<file path="src/rtl/hash_nonce_scheduler.sv">
// Nonce search controller for a bank of NUM_ENG hash engines: one distinct nonce per engine
// per round, wait for all results, then report a target hit, nonce wrap, timeout or abort.
module hash_nonce_scheduler #(
   parameter int NUM_ENG = 2,
   parameter int TIMEOUT = 1023
) (
   input  logic                     clk,
   input  logic                     reset,
   input  logic                     start,
   input  logic                     abort,
   input  logic [7:0]               target,
   input  logic [95:0]              block,
   output logic [NUM_ENG-1:0]       eng_init,
   output logic [NUM_ENG-1:0]       eng_valid,
   output logic [128*NUM_ENG-1:0]   eng_block,
   input  logic [24*NUM_ENG-1:0]    eng_hash,
   input  logic [NUM_ENG-1:0]       eng_ready,
   output logic                     busy,
   output logic                     done,
   output logic                     found,
   output logic                     error,
   output logic                     exhausted,
   output logic [31:0]              nonce,
   output logic [31:0]              rounds,
   output logic [2:0]               dbg_state
);

   localparam int IW = (NUM_ENG > 1) ? $clog2(NUM_ENG) : 1;
   localparam int TW = (TIMEOUT > 1) ? $clog2(TIMEOUT) : 1;

   typedef enum logic [2:0] {
      S_IDLE     = 3'd0,
      S_DISPATCH = 3'd1,
      S_WAIT     = 3'd2,
      S_EVAL     = 3'd3,
      S_DONE     = 3'd4
   } state_t;

   state_t              r_state;
   state_t              w_next;
   logic [7:0]          r_target;
   logic [95:0]         r_block;
   logic [31:0]         r_base;
   logic [NUM_ENG-1:0]  r_mask;
   logic [23:0]         r_hash [NUM_ENG];
   logic [TW-1:0]       r_tmo;
   logic                r_found;
   logic                r_error;
   logic                r_exh;
   logic [31:0]         r_nonce;
   logic [31:0]         r_rounds;

   logic [NUM_ENG-1:0]  w_mask_next;
   logic                w_mask_full;
   logic                w_tmo_hit;
   logic                w_active;
   logic                w_hit_any;
   logic [IW-1:0]       w_hit_idx;
   logic [31:0]         w_hit_nonce;
   logic [32:0]         w_base_sum;

   function automatic logic [31:0] f_brev(input logic [31:0] v);
      return {v[7:0], v[15:8], v[23:16], v[31:24]};
   endfunction

   assign w_mask_next = r_mask | eng_ready;
   assign w_mask_full = &w_mask_next;
   assign w_tmo_hit   = (r_tmo == TW'(TIMEOUT - 1));
   assign w_active    = (r_state == S_DISPATCH) || (r_state == S_WAIT) || (r_state == S_EVAL);
   assign w_base_sum  = {1'b0, r_base} + 33'(NUM_ENG);
   assign w_hit_nonce = r_base + 32'(w_hit_idx);

   // Scan from the top so the lowest-index (lowest nonce) hit is the one left standing.
   always_comb begin
      w_hit_any = 1'b0;
      w_hit_idx = '0;
      for (int i = NUM_ENG - 1; i >= 0; i--) begin
         if ((r_hash[i][23:16] <= r_target) && (r_hash[i][15:8] <= r_target)) begin
            w_hit_any = 1'b1;
            w_hit_idx = IW'(i);
         end
      end
   end

   always_comb begin
      w_next = r_state;
      case (r_state)
         S_IDLE:     if (start) w_next = S_DISPATCH;
         S_DISPATCH: w_next = S_WAIT;
         S_WAIT: begin
            if (w_mask_full)    w_next = S_EVAL;
            else if (w_tmo_hit) w_next = S_DONE;
         end
         S_EVAL: begin
            if (w_hit_any || w_base_sum[32]) w_next = S_DONE;
            else                             w_next = S_DISPATCH;
         end
         S_DONE:     w_next = S_IDLE;
         default:    w_next = S_IDLE;
      endcase
      if (abort && w_active) w_next = S_DONE;
   end

   // Engine handshake: eng_valid is high from DISPATCH through EVAL with eng_block stable;
   // eng_init marks the single cycle engines take the data; each engine's ready is taken once per round.
   always_comb begin
      eng_block = '0;
      for (int i = 0; i < NUM_ENG; i++) begin
         if (w_active) eng_block[128*i +: 128] = {r_base + 32'(i), r_block};
      end
   end

   assign eng_init  = {NUM_ENG{r_state == S_DISPATCH}};
   assign eng_valid = {NUM_ENG{w_active}};
   assign busy      = w_active;
   assign done      = (r_state == S_DONE);
   assign found     = r_found;
   assign error     = r_error;
   assign exhausted = r_exh;
   assign nonce     = r_nonce;
   assign rounds    = r_rounds;
   assign dbg_state = r_state;

   always_ff @(posedge clk) begin
      if (reset) begin
         r_state  <= S_IDLE;
         r_target <= '0;
         r_block  <= '0;
         r_base   <= '0;
         r_mask   <= '0;
         r_tmo    <= '0;
         r_found  <= 1'b0;
         r_error  <= 1'b0;
         r_exh    <= 1'b0;
         r_nonce  <= '0;
         r_rounds <= '0;
         for (int i = 0; i < NUM_ENG; i++) r_hash[i] <= '0;
      end else begin
         r_state <= w_next;
         case (r_state)
            S_IDLE: begin
               if (start) begin
                  r_target <= target;
                  r_block  <= block;
                  r_base   <= '0;
                  r_found  <= 1'b0;
                  r_error  <= 1'b0;
                  r_exh    <= 1'b0;
                  r_nonce  <= '0;
                  r_rounds <= '0;
               end
            end
            S_DISPATCH: begin
               r_mask <= '0;
               r_tmo  <= '0;
            end
            S_WAIT: begin
               r_mask <= w_mask_next;
               for (int i = 0; i < NUM_ENG; i++) begin
                  if (eng_ready[i] && !r_mask[i]) r_hash[i] <= eng_hash[24*i +: 24];
               end
               if (!abort && !w_mask_full) begin
                  if (w_tmo_hit) r_error <= 1'b1;
                  else           r_tmo   <= r_tmo + 1'b1;
               end
            end
            S_EVAL: begin
               if (!abort) begin
                  r_rounds <= r_rounds + 32'd1;
                  if (w_hit_any) begin
                     r_found <= 1'b1;
                     r_nonce <= f_brev(w_hit_nonce);
                  end else if (w_base_sum[32]) begin
                     r_exh <= 1'b1;
                  end else begin
                     r_base <= w_base_sum[31:0];
                  end
               end
            end
            default: ;
         endcase
      end
   end

endmodule

</file>
<file path="config.mk">
export PLATFORM = ihp-sg13g2
export DESIGN_NAME = hash_nonce_scheduler
export DESIGN_NICKNAME = d
export VERILOG_FILES = /design/src/rtl/hash_nonce_scheduler.sv
export SDC_FILE = /design/constraint.sdc
export NUM_CORES = 1
export LEC_CHECK = 0
export BUFFER_PORTS_ARGS = -buffer_cell sg13g2_buf_4
export CAP_MARGIN = 20
export CORE_UTILIZATION = 50
export CTS_BUF_LIST = sg13g2_buf_4
export CTS_CLUSTER_DIAMETER = 100
export DETAILED_ROUTE_END_ITERATION = 8
export PLACE_DENSITY = 0.8
export SLEW_MARGIN = 30
export SYNTH_ARGS = -nofsm -noshare
export SYNTH_HDL_FRONTEND = slang
export SYNTH_SLANG_ARGS = --single-unit
</file>
<file path="constraint.sdc">
create_clock -name clk -period 2.3 [get_ports clk]
set_input_delay 0 -clock clk [delete_from_list [all_inputs] [get_ports clk]]
set_output_delay 0 -clock clk [all_outputs]
set_load 0.1 [all_outputs]
</file>
==> reports/results.tsv, run 1 <==
stage	metric	value	unit
global_route	Global Route Usage Sum	0.139	
finish	Finished Cell Area	35000	um2
synthesis	most common cell in the netlist	nand2_1	
global_route	vias in the first global route	13588	
sta	Hold Fails Final Rpt	0	
sta	Rel. slew slack	0.828	
sta	fmax	473	MHz
pwr	Pwr per Cell Area	293	nW/um2
die	core area	47100	um2
routing	WL Metal3	32.1	mm
flow_run	maximum capacitance violations	0	
pwr	combinational share of power	0.231	
setup_path	Worst setup SP type	flip-flop	
sta	Tcrit/Tclk final	0.920	
routing	WL/cell	28.4	um
routing	Avg Vias per Cell	5.58	
clocking	root buffer cell	buf_4	
finish	antenna cells	0	
global_route	first-pass GRT wire length	104	mm
routing	Post-Route WL	69.6	mm
setup_path	Crit Path Max Fanout	8	
synthesis	register area share after synthesis	0.510	
sta	worst slew pin tran	0.431	ns
synthesis	Distinct cells, synth	35	
finish	share of cells above drive strength 1	0.217	
global_route	largest net degree at the start of global routing	9	
finish	nets@finish	2607	
clocking	Clock Sinks	249	
finish	area delta synth->final	46.3	%
sta	Final setup viols	0	
die	Initial Util	0.509	
sta	Max Clock Skew	0.0153	ns
global_route	initial antenna violation count	0	
sta	crit path time final	2.12	ns
synthesis	Syn Std Cell Area	23900	um2
placed_design	DP HPWL	52.9	mm
die	DIE WIDTH	254	um
sta	Max Slew Vio Count	0	
synthesis	cell count after synthesis	1607	
sta	setup TNS	0	ns
die	# rows	57	
pwr	Clk pwr share	0.162	
pwr	NetSw	2.71	mW
routing	DR DRC count	0	
placed_design	Post-DP Area	31900	um2
placed_design	Port Buffers	472	
pwr	internal power	7.56	mW
sta	max-fanout violation count	0	
clocking	CTS tree	built	
routing	vias post-DR	13677	
sta	RSZ-0062 raised after global routing	no	
synthesis	syn_area_per_cell	14.9	um2
routing	Metal4 routed WL	2.94	mm
synthesis	top cells by area, synth	dfrbpq_1 (51%), nand2_1 (8.8%), a21oi_1 (7.1%), buf_1 (6.7%), and2_1 (5.6%)	
synthesis	FF+latch count, synth	249	
synthesis	share of the synthesized area in the top cell type	0.510	
routing	Iter 0 DRT Violations	1012	
status	status	finished, final reports clean	
die	Die Area	64400	um2
clocking	CTS Buf Count	41	
synthesis	predominant post-synthesis flop cell	dfrbpq_1	
synthesis	top post-synthesis cells by count	nand2_1 (291), dfrbpq_1 (249), buf_1 (222), a21oi_1 (186), and2_1 (149)	
finish	final core occ	0.744	
routing	Pre-Repair DR Iteration Count	5	
finish	fill count	1986	
die	n_taps	0	
min_path	Hold Path Class	input pin to flip-flop	
routing	Metal2 wire length	34.5	mm
clocking	clock latency on the worst-skew pair	0.38	ns
setup_path	crit path capture type	flip-flop	
setup_path	Critical Setup Path Class	flip-flop to flip-flop	
clocking	H-Tree Depth	3	
clocking	clk buf depth	3	
setup_path	Critical Path AT	2.37	ns
pwr	Leak	1050	nW
global_route	Overflow after GRT	0	
die	Die Ht	254	um
pwr	Sw Ratio	0.264	
synthesis	cell taking the most area after synthesis	dfrbpq_1	
clocking	clock slew at reported path FFs	0.06	ns
setup_path	Worst Path Required	2.56	ns
placed_design	Final GP Congestion	0.609	
pwr	Flop pwr share	0.608	
synthesis	yosys warns	1	
routing	post-route antenna net violation count	0	
die	io pins	490	
pwr	VDD IR max	4.37	mV
==> worst paths after layout <==
kind,from,end,slack [ns],depth (start not counted)
worst max-delay path,dbg_state[0],r_target[4],0.18,10
worst min register to register,r_tmo[8],r_tmo[8],0.30,2
worst min-delay path,eng_hash[11],r_hash[0][11],0.17,4
worst max register to register,dbg_state[0],r_target[4],0.18,10
==> critical path: stages (launching register included) <==
cell	delay, ns
dfrbpq_1	0.27
and2_1	0.16
a22oi_1	0.09
nor3_1	0.17
buf_2	0.19
buf_1	0.17
buf_1	0.19
buf_1	0.20
nand2_1	0.11
a21oi_1	0.07
dlygate4sd3_1	0.38
==> sequential cells by signal (all words and copies together) (netlist names) <==
register and count:
r_block 96, r_mask 2, r_base 31, r_hash 32, rounds 32, found 1
r_target 8, dbg_state 3, exhausted 1, error 1, nonce 32, r_tmo 10
==> logic make-up (layout without fill, tap and decap cells) <==
family	count (synthesis)	after routing	synth area share
other cells	2	250	0.000607
xor+xnor	34	34	0.0206
flops	249	249	0.510
buf+inv	298	892	0.0934
compound gates	290	290	0.113
simple gates	731	731	0.260
mux	3	3	0.00227
==> what timing repair did <==
action	CTS	global route
endpoints found under the setup margin	0	19
setup buffers	0	6
gates resized for setup	0	1
endpoints found under the hold margin	145	0
hold buffers	150	0
==> power groups by stage <==
stage / clock (mW) / sequential (mW) / combinational, mW
6_report: 1.66 / 6.24 / 2.37
5_1_grt: 1.83 / 6.24 / 2.51
4_1_cts: 1.67 / 6.23 / 2.29
3_5_place_dp: 0 / 6.32 / 2.10
3_3_place_gp: 0 / 6.32 / 2.06
2_1_floorplan: 0 / 6.30 / 1.44
==> routing by layer <==
layer | up-vias | track usage | share of wire
Metal4 | 2 | 0.00410 | 0.042
Metal3 | 452 | 0.223 | 0.46
Metal2 | 6414 | 0.340 | 0.50
Metal5 | - | 0 | 0.000072
Metal1 | 6809 | - | -
==> through the flow <==
| stage | cells | hold slack, ns | setup WS [ns] | power, mW |
|---|---|---|---|---|
| floorplan | 1855 | 0.0988 | -0.0182 | 7.74 |
| global placement | 2250 | 0.168 | 0.317 | 8.38 |
| detailed placement | 2250 | 0.171 | 0.174 | 8.43 |
| CTS | 2443 | 0.140 | 0.0604 | 10.2 |
| global route | 2449 | 0.125 | 0.00622 | 10.6 |
| finish | 2449 | 0.169 | 0.185 | 10.3 |
==> area by class of cell <==
class,count,area [um2],area share
Clock buffer,41,595,0.0170
Clock inverter,2,23.6,0.000674
Inverter,60,327,0.00933
Multi-Input combinational cell,1058,9490,0.271
Sequential cell,249,12200,0.348
Tie cell,250,1810,0.0518
Timing Repair Buffer,789,10600,0.302
==> cells in the final DEF, fill, tap and decap left out, drive strengths merged <==
cell type and instances:
nand4 22, and4 9, buf 680, and3 5, inv 62, or2 11, dlygate4sd3 150, nand2 291
dfrbpq 249, tiehi 249, a22oi 11, nor4 5, tielo 1, xor2 21, or3 20, a21o 3
nor2 66, nand2b 14, mux2 3, nand3b 4, nor2b 16, nand3 86, o21ai 81, a221oi 8
or4 3, nor3 30, a21oi 187, xnor2 13, and2 149
Power figures use the tool's default switching activity.
==> inputs of run 2 (changes only) <==
CORE_MARGIN = 20   (was default)
==> run 2 against run 1 <==
Compared with the run above: combinational power about the same; non-clock buffer count fell by 18; register-to-register slack improved by 0.07 ns; global-route usage down 0.42 points; power decreased by 0.34%; first-iteration DRC count fell by 11%; via count decreased by 1.4%; clock power about the same; sequential power barely moved; sequential share of layout area is 0.23 points higher; utilization down 0.49 points; clock skew increased by 0.0090 ns.
==> reports/results.tsv, run 2 (synthesis results as in run 1) <==
stage	metric	value	unit	change
clocking	root buffer cell	buf_4		
sta	Tcrit/Tclk final	0.888		-0.0318
finish	largest register by flop count	r_block		
clocking	clk buf depth	3		unchanged
sta	fmax	490	MHz	+3.6%
die	# rows	57		unchanged
setup_path	Critical Path AT	2.31	ns	-0.06 ns
die	DIE WIDTH	259	um	+2.0%
setup_path	reg-to-reg slack, setup	0.26	ns	+0.07 ns
setup_path	CP Launch Point	dbg_state[0]		
placed_design	Post-DP Area	31800	um2	-0.29%
die	Initial Util	0.509		unchanged
sta	Max Clock Skew	0.0243	ns	+0.00898 ns
global_route	Global Route Usage Sum	0.135		-0.00421
setup_path	Worst setup SP type	flip-flop		
routing	post-route antenna net violation count	0		unchanged
setup_path	R2R depth	11		+1
sta	Rel. slew slack	0.829		about the same
sta	worst slew pin tran	0.430	ns	-0.00165 ns
pwr	final total power	10.2	mW	-0.34%
sta	crit path time final	2.04	ns	-0.0732 ns
placed_design	DP HPWL	53.3	mm	+0.78%
routing	WL/cell	28.9	um	+1.5%
sta	Hold Fails Final Rpt	0		unchanged
clocking	CTS tree	built		
sta	max-fanout violation count	0		unchanged
routing	Metal2 wire length	34.7	mm	+0.56%
global_route	GR Util Metal3	0.213		-0.0105
routing	Iter 0 DRT Violations	899		-11%
clocking	CTS Buf Count	41		unchanged
sta	setup TNS	0	ns	unchanged
pwr	VDD IR max	4.86	mV	+11%
finish	commonest non-fill, non-tap cell in the layout	buf_4		
flow_run	maximum capacitance violations	0		unchanged
placed_design	Inst Count DP	2241		-0.40%
die	n_taps	0		unchanged
routing	Avg Vias per Cell	5.55		-0.64%
routing	WL Metal3	32.0	mm	-0.26%
min_path	Hold Path Class	input pin to flip-flop		
die	Die Ht	259	um	+2.0%
sta	Final setup viols	0		unchanged
die	io pins	490		unchanged
global_route	Metal4 Use GR	0.00731		+0.00321
placed_design	Port Buffers	472		unchanged
placed_design	pre-CTS setup slack	0.242	ns	+0.0679 ns
placed_design	Final GP Congestion	0.561		-7.9%
die	core area	47100	um2	unchanged
routing	vias post-DR	13490		-1.4%
routing	Metal4 routed WL	3.37	mm	+15%
sta	Max Slew Vio Count	0		unchanged
finish	final cell count without fillers	2431		-0.73%
finish	share of cells above drive strength 1	0.216		-0.00168
global_route	first-pass GRT wire length	104	mm	-0.49%
routing	Pre-Repair DR Iteration Count	5		unchanged
pwr	Leak	1060	nW	+0.67%
finish	antenna cells	0		unchanged
setup_path	Critical R2R Launch	dbg_state[0]		
global_route	initial antenna violation count	0		unchanged
finish	most frequent cells in the layout	buf_4 (513), nand2_1 (290), dfrbpq_1 (249), tiehi (249), a21oi_1 (186)		
global_route	vias in the first global route	13627		+0.29%
setup_path	Critical Setup Path Class	flip-flop to flip-flop		
setup_path	crit path capture type	flip-flop		
routing	DR DRC count	0		unchanged
setup_path	Crit Path Max Fanout	8		unchanged
sta	RSZ-0062 raised after global routing	no		
setup_path	Worst Path Required	2.56	ns	about the same
finish	Finished Cell Area	34800	um2	-0.65%
routing	Post-Route WL	70.1	mm	+0.80%
global_route	GR Util Metal2	0.331		-0.00898
finish	max reg flops	96		unchanged
clocking	clock latency on the worst-skew pair	0.38	ns	about the same
sta	setup ws final	0.258	ns	+0.0732 ns
global_route	Most Crowded Layer GR	Metal2		
clocking	clock slew at reported path FFs	0.06	ns	about the same
global_route	largest net degree at the start of global routing	9		unchanged
clocking	Clock Sinks	249		unchanged
finish	area delta synth->final	45.4	%	
clocking	H-Tree Depth	3		unchanged
finish	nets@finish	2589		-0.69%
die	Die Area	67000	um2	+4.0%
setup_path	CP Capture Point	r_target[1]		
pwr	Pwr per Cell Area	294	nW/um2	+0.32%
setup_path	R2R Path End	r_target[1]		
status	status	finished, final reports clean		
global_route	Overflow after GRT	0		unchanged
-- run 2: cell count changes in the layout (fill, tap and decap cells not counted) --
cell           delta
buf_1             -3
nor2_1            +1
dlygate4sd3_1     -7
buf_2             -6
nand2_1           -1
nand2_2           +1
buf_8             -1
nor2_2            -1
buf_4             -1
-- run 2: worst max-delay path, cell delays in order (launching register included) --
cell	delay, ns
dfrbpq_1	0.23
nor2_1	0.16
a22oi_1	0.12
buf_1	0.10
nor2_1	0.09
nand2_2	0.16
buf_1	0.20
buf_1	0.17
buf_1	0.16
nand2_1	0.08
a21oi_1	0.07
dlygate4sd3_1	0.38
-- run 2: metrics by stage --
step / util / hold slack, ns
floorplan: - / 0.0988
global placement: 0.676 / 0.159
detailed placement: 0.676 / 0.164
CTS: 0.739 / 0.132
global route: 0.739 / 0.136
finish: 0.739 / 0.170
-- run 2: cell type report --
class | instances | area [um2]
inverters | 60 | 327
flip-flops and latches | 249 | 12200
multi-input cells | 1058 | 9490
tie cells | 250 | 1810
clock inverters | 2 | 23.6
repair buffers | 771 | 10300
fillers | 2013 | 12300
clock buffers | 41 | 595
-- run 2: per-layer routing --
| layer | part of all wire | vias to the layer above |
|---|---|---|
| Metal1 | - | 6771 |
| Metal2 | 0.49 | 6236 |
| Metal3 | 0.46 | 478 |
| Metal4 | 0.048 | 5 |
| Metal5 | 0.00036 | - |
-- run 2: worst min-delay path by stage --
stage / depth (start not counted) / from / end
floorplan: 2 / eng_hash[10] / r_hash[0][10]
global placement: 2 / reset / r_target[1]
detailed placement: 2 / reset / r_target[1]
CTS: 4 / target[1] / r_target[1]
global route: 4 / target[2] / r_target[2]
finish: 4 / eng_hash[10] / r_hash[0][10]
-- run 2: repair_timing --
| action | 4_1_cts | 5_1_grt |
|---|---|---|
| hold endpoints to repair | 148 | 0 |
| setup endpoints to repair | 0 | 3 |
| setup buffers | 0 | 4 |
| resized for setup | 0 | 1 |
| hold buffers | 143 | 0 |
-- run 2: power breakdown --
group	switching [mW]	internal (mW)
clock network	0.989	0.671
registers	0.107	6.13
logic	1.60	0.744
total	2.69	7.54
==> inputs of run 3 (changes only) <==
==> constraint.sdc (replaced) <==
create_clock -name clk -period 2.3 [get_ports clk]
set_input_delay 0 -clock clk [delete_from_list [all_inputs] [get_ports clk]]
set_output_delay 0 -clock clk [all_outputs]
set_load 0.01 [all_outputs]
==> run 3 against run 2 <==
Compared with the run above: setup slack got worse by 0.049 ns; first-iteration DRC count down 11%; clock power is essentially flat; critical endpoint is now r_base[12]; largest power group unchanged; global-route usage decreased by 0.079 points.
==> reports/results.tsv, run 3 (synthesis results as in run 1) <==
stage	metric	value	unit	change
pwr	Pwr per Cell Area	274	nW/um2	-6.9%
setup_path	Critical R2R Launch	r_base[12]		
global_route	Global Route Usage Sum	0.134		-0.000794
sta	RSZ-0062 raised after global routing	no		
setup_path	R2R Path End	r_base[12]		
pwr	NetSw	2.03	mW	-25%
pwr	final total power	9.56	mW	-6.6%
clocking	clock slew at reported path FFs	0.05	ns	about the same
setup_path	R2R depth	9		-2
pwr	Sw Ratio	0.212		-0.0510
pwr	Leak	1050	nW	-0.77%
routing	Post-Route WL	70.2	mm	about the same
finish	max reg flops	96		unchanged
placed_design	Post-DP Area	31800	um2	unchanged
routing	Iter 0 DRT Violations	797		-11%
sta	Max Slew Vio Count	0		unchanged
finish	antenna cells	0		unchanged
placed_design	DP HPWL	53.5	mm	+0.43%
routing	WL/cell	28.8	um	about the same
setup_path	reg-to-reg slack, setup	0.21	ns	-0.05 ns
die	io pins	490		unchanged
min_path	Hold Path End	r_hash[0][19]		
sta	Rel. slew slack	0.823		-0.00526
clocking	clock latency on the worst-skew pair	0.38	ns	about the same
clocking	clk buf depth	3		unchanged
die	# rows	57		unchanged
finish	final cell count without fillers	2435		+0.16%
setup_path	Crit Path Max Fanout	8		unchanged
sta	max-fanout violation count	0		unchanged
sta	Tcrit/Tclk final	0.909		+0.0213
sta	crit path time final	2.09	ns	+0.0490 ns
die	Die Area	67000	um2	unchanged
sta	fmax	478	MHz	-2.3%
die	core area	47100	um2	unchanged
setup_path	crit path capture type	flip-flop		
setup_path	Worst setup SP type	flip-flop		
die	Die Ht	259	um	unchanged
clocking	CTS Buf Count	41		unchanged
min_path	Hold Path Class	input pin to flip-flop		
min_path	worst min-delay path startpoint	eng_hash[19]		
finish	share of cells above drive strength 1	0.217		+0.00170
finish	commonest non-fill, non-tap cell in the layout	buf_4		
clocking	Clock Sinks	249		unchanged
global_route	largest net degree at the start of global routing	9		unchanged
clocking	H-Tree Depth	3		unchanged
finish	area delta synth->final	45.8	%	
setup_path	Critical Path AT	2.34	ns	+0.03 ns
global_route	vias in the first global route	13461		-1.2%
die	n_taps	0		unchanged
placed_design	Port Buffers	472		unchanged
sta	Max Clock Skew	0.0128	ns	-0.0115 ns
routing	Avg Vias per Cell	5.59		+0.65%
pwr	Flop pwr share	0.652		+0.043
flow_run	maximum capacitance violations	0		unchanged
clocking	CTS tree	built		
placed_design	Inst Count DP	2239		-0.089%
global_route	first-pass GRT wire length	103	mm	-0.34%
placed_design	Final GP Congestion	0.563		+0.41%
finish	largest register by flop count	r_block		
clocking	root buffer cell	buf_4		
pwr	combinational share of power	0.174		-0.055
finish	most frequent cells in the layout	buf_4 (513), nand2_1 (291), dfrbpq_1 (249), tiehi (249), a21oi_1 (186)		
routing	DR DRC count	0		unchanged
setup_path	Worst Path Required	2.55	ns	about the same
sta	worst slew pin tran	0.443	ns	+0.0132 ns
pwr	Clk pwr share	0.174		+0.012
routing	vias post-DR	13600		+0.82%
die	Initial Util	0.509		unchanged
routing	Pre-Repair DR Iteration Count	4		-1
sta	Hold Fails Final Rpt	0		unchanged
pwr	internal power	7.53	mW	-0.11%
global_route	Overflow after GRT	0		unchanged
status	status	finished, final reports clean		
sta	setup TNS	0	ns	unchanged
global_route	initial antenna violation count	0		unchanged
finish	Finished Cell Area	34900	um2	+0.32%
sta	Final setup viols	0		unchanged
min_path	hold path depth	4		unchanged
routing	post-route antenna net violation count	0		unchanged
setup_path	Critical Setup Path Class	flip-flop to flip-flop		
finish	fill count	2029		+0.79%
die	DIE WIDTH	259	um	unchanged
finish	nets@finish	2593		+0.15%
pwr	VDD IR max	5.30	mV	+9.1%
==> run 3: worst max-delay path, cell delays in order (launching register included) <==
cell and delay (ns):
dfrbpq_1 0.29, nand4_1 0.28, nor4_2 0.22, nand4_1 0.27
nand3_1 0.11, a21oi_1 0.05, a22oi_1 0.34, buf_2 0.22
o21ai_1 0.09, a21oi_1 0.08
==> run 3: cell type report <==
| type | instances | area, um2 | area share |
|---|---|---|---|
| flip-flops and latches | 249 | 12200 | 0.349 |
| repair buffers | 775 | 10500 | 0.300 |
| multi-input cells | 1058 | 9490 | 0.272 |
| tie cells | 250 | 1810 | 0.0520 |
| clock buffers | 41 | 595 | 0.0171 |
| inverters | 60 | 327 | 0.00936 |
| clock inverters | 2 | 23.6 | 0.000676 |
==> run 3: power by group through the flow <==
| stage | clock [mW] | sequential, mW | combinational, mW |
|---|---|---|---|
| finish | 1.66 | 6.24 | 1.67 |
| detailed placement | 0 | 6.32 | 1.40 |
| global placement | 0 | 6.31 | 1.36 |
| floorplan | 0 | 6.27 | 0.797 |
| CTS | 1.68 | 6.23 | 1.60 |
| global route | 1.83 | 6.24 | 1.81 |
==> run 3: routing by layer <==
metal / share of wire / GRT usage / routed length, um / vias to the layer above
Metal5: 0.00017 / 0 / 12 / -
Metal4: 0.040 / 0.00352 / 2790 / 2
Metal3: 0.45 / 0.211 / 31900 / 436
Metal2: 0.51 / 0.333 / 35500 / 6391
Metal1: - / - / - / 6771
==> run 3: how the worst max path moves through the flow <==
stage,start,to,cells past startpoint,slack [ns]
after floorplan,dbg_state[0],rounds[24],11,0.69
after global placement,r_target[2],r_base[15],9,0.35
after detailed placement,r_base[12],r_base[12],9,0.27
after CTS,dbg_state[0],r_target[0],10,0.09
after global routing,dbg_state[0],r_block[94],10,0.07
final,r_base[12],r_base[12],9,0.21
==> run 3: repair_timing <==
item / 4_1_cts / 5_1_grt
setup buffers: 0 / 3
gates resized for setup: 0 / 3
hold endpoints to repair: 144 / 0
hold buffers: 150 / 0
endpoints found under the setup margin: 0 / 9
==> run 3: stage by stage <==
stage	hold WS [ns]	util	setup slack (ns)
6_report	0.166	0.742	0.209
5_1_grt	0.122	0.742	0.0692
4_1_cts	0.142	0.741	0.0902
3_5_place_dp	0.166	0.676	0.268
3_3_place_gp	0.168	0.676	0.353
2_1_floorplan	0.0988	-	0.693
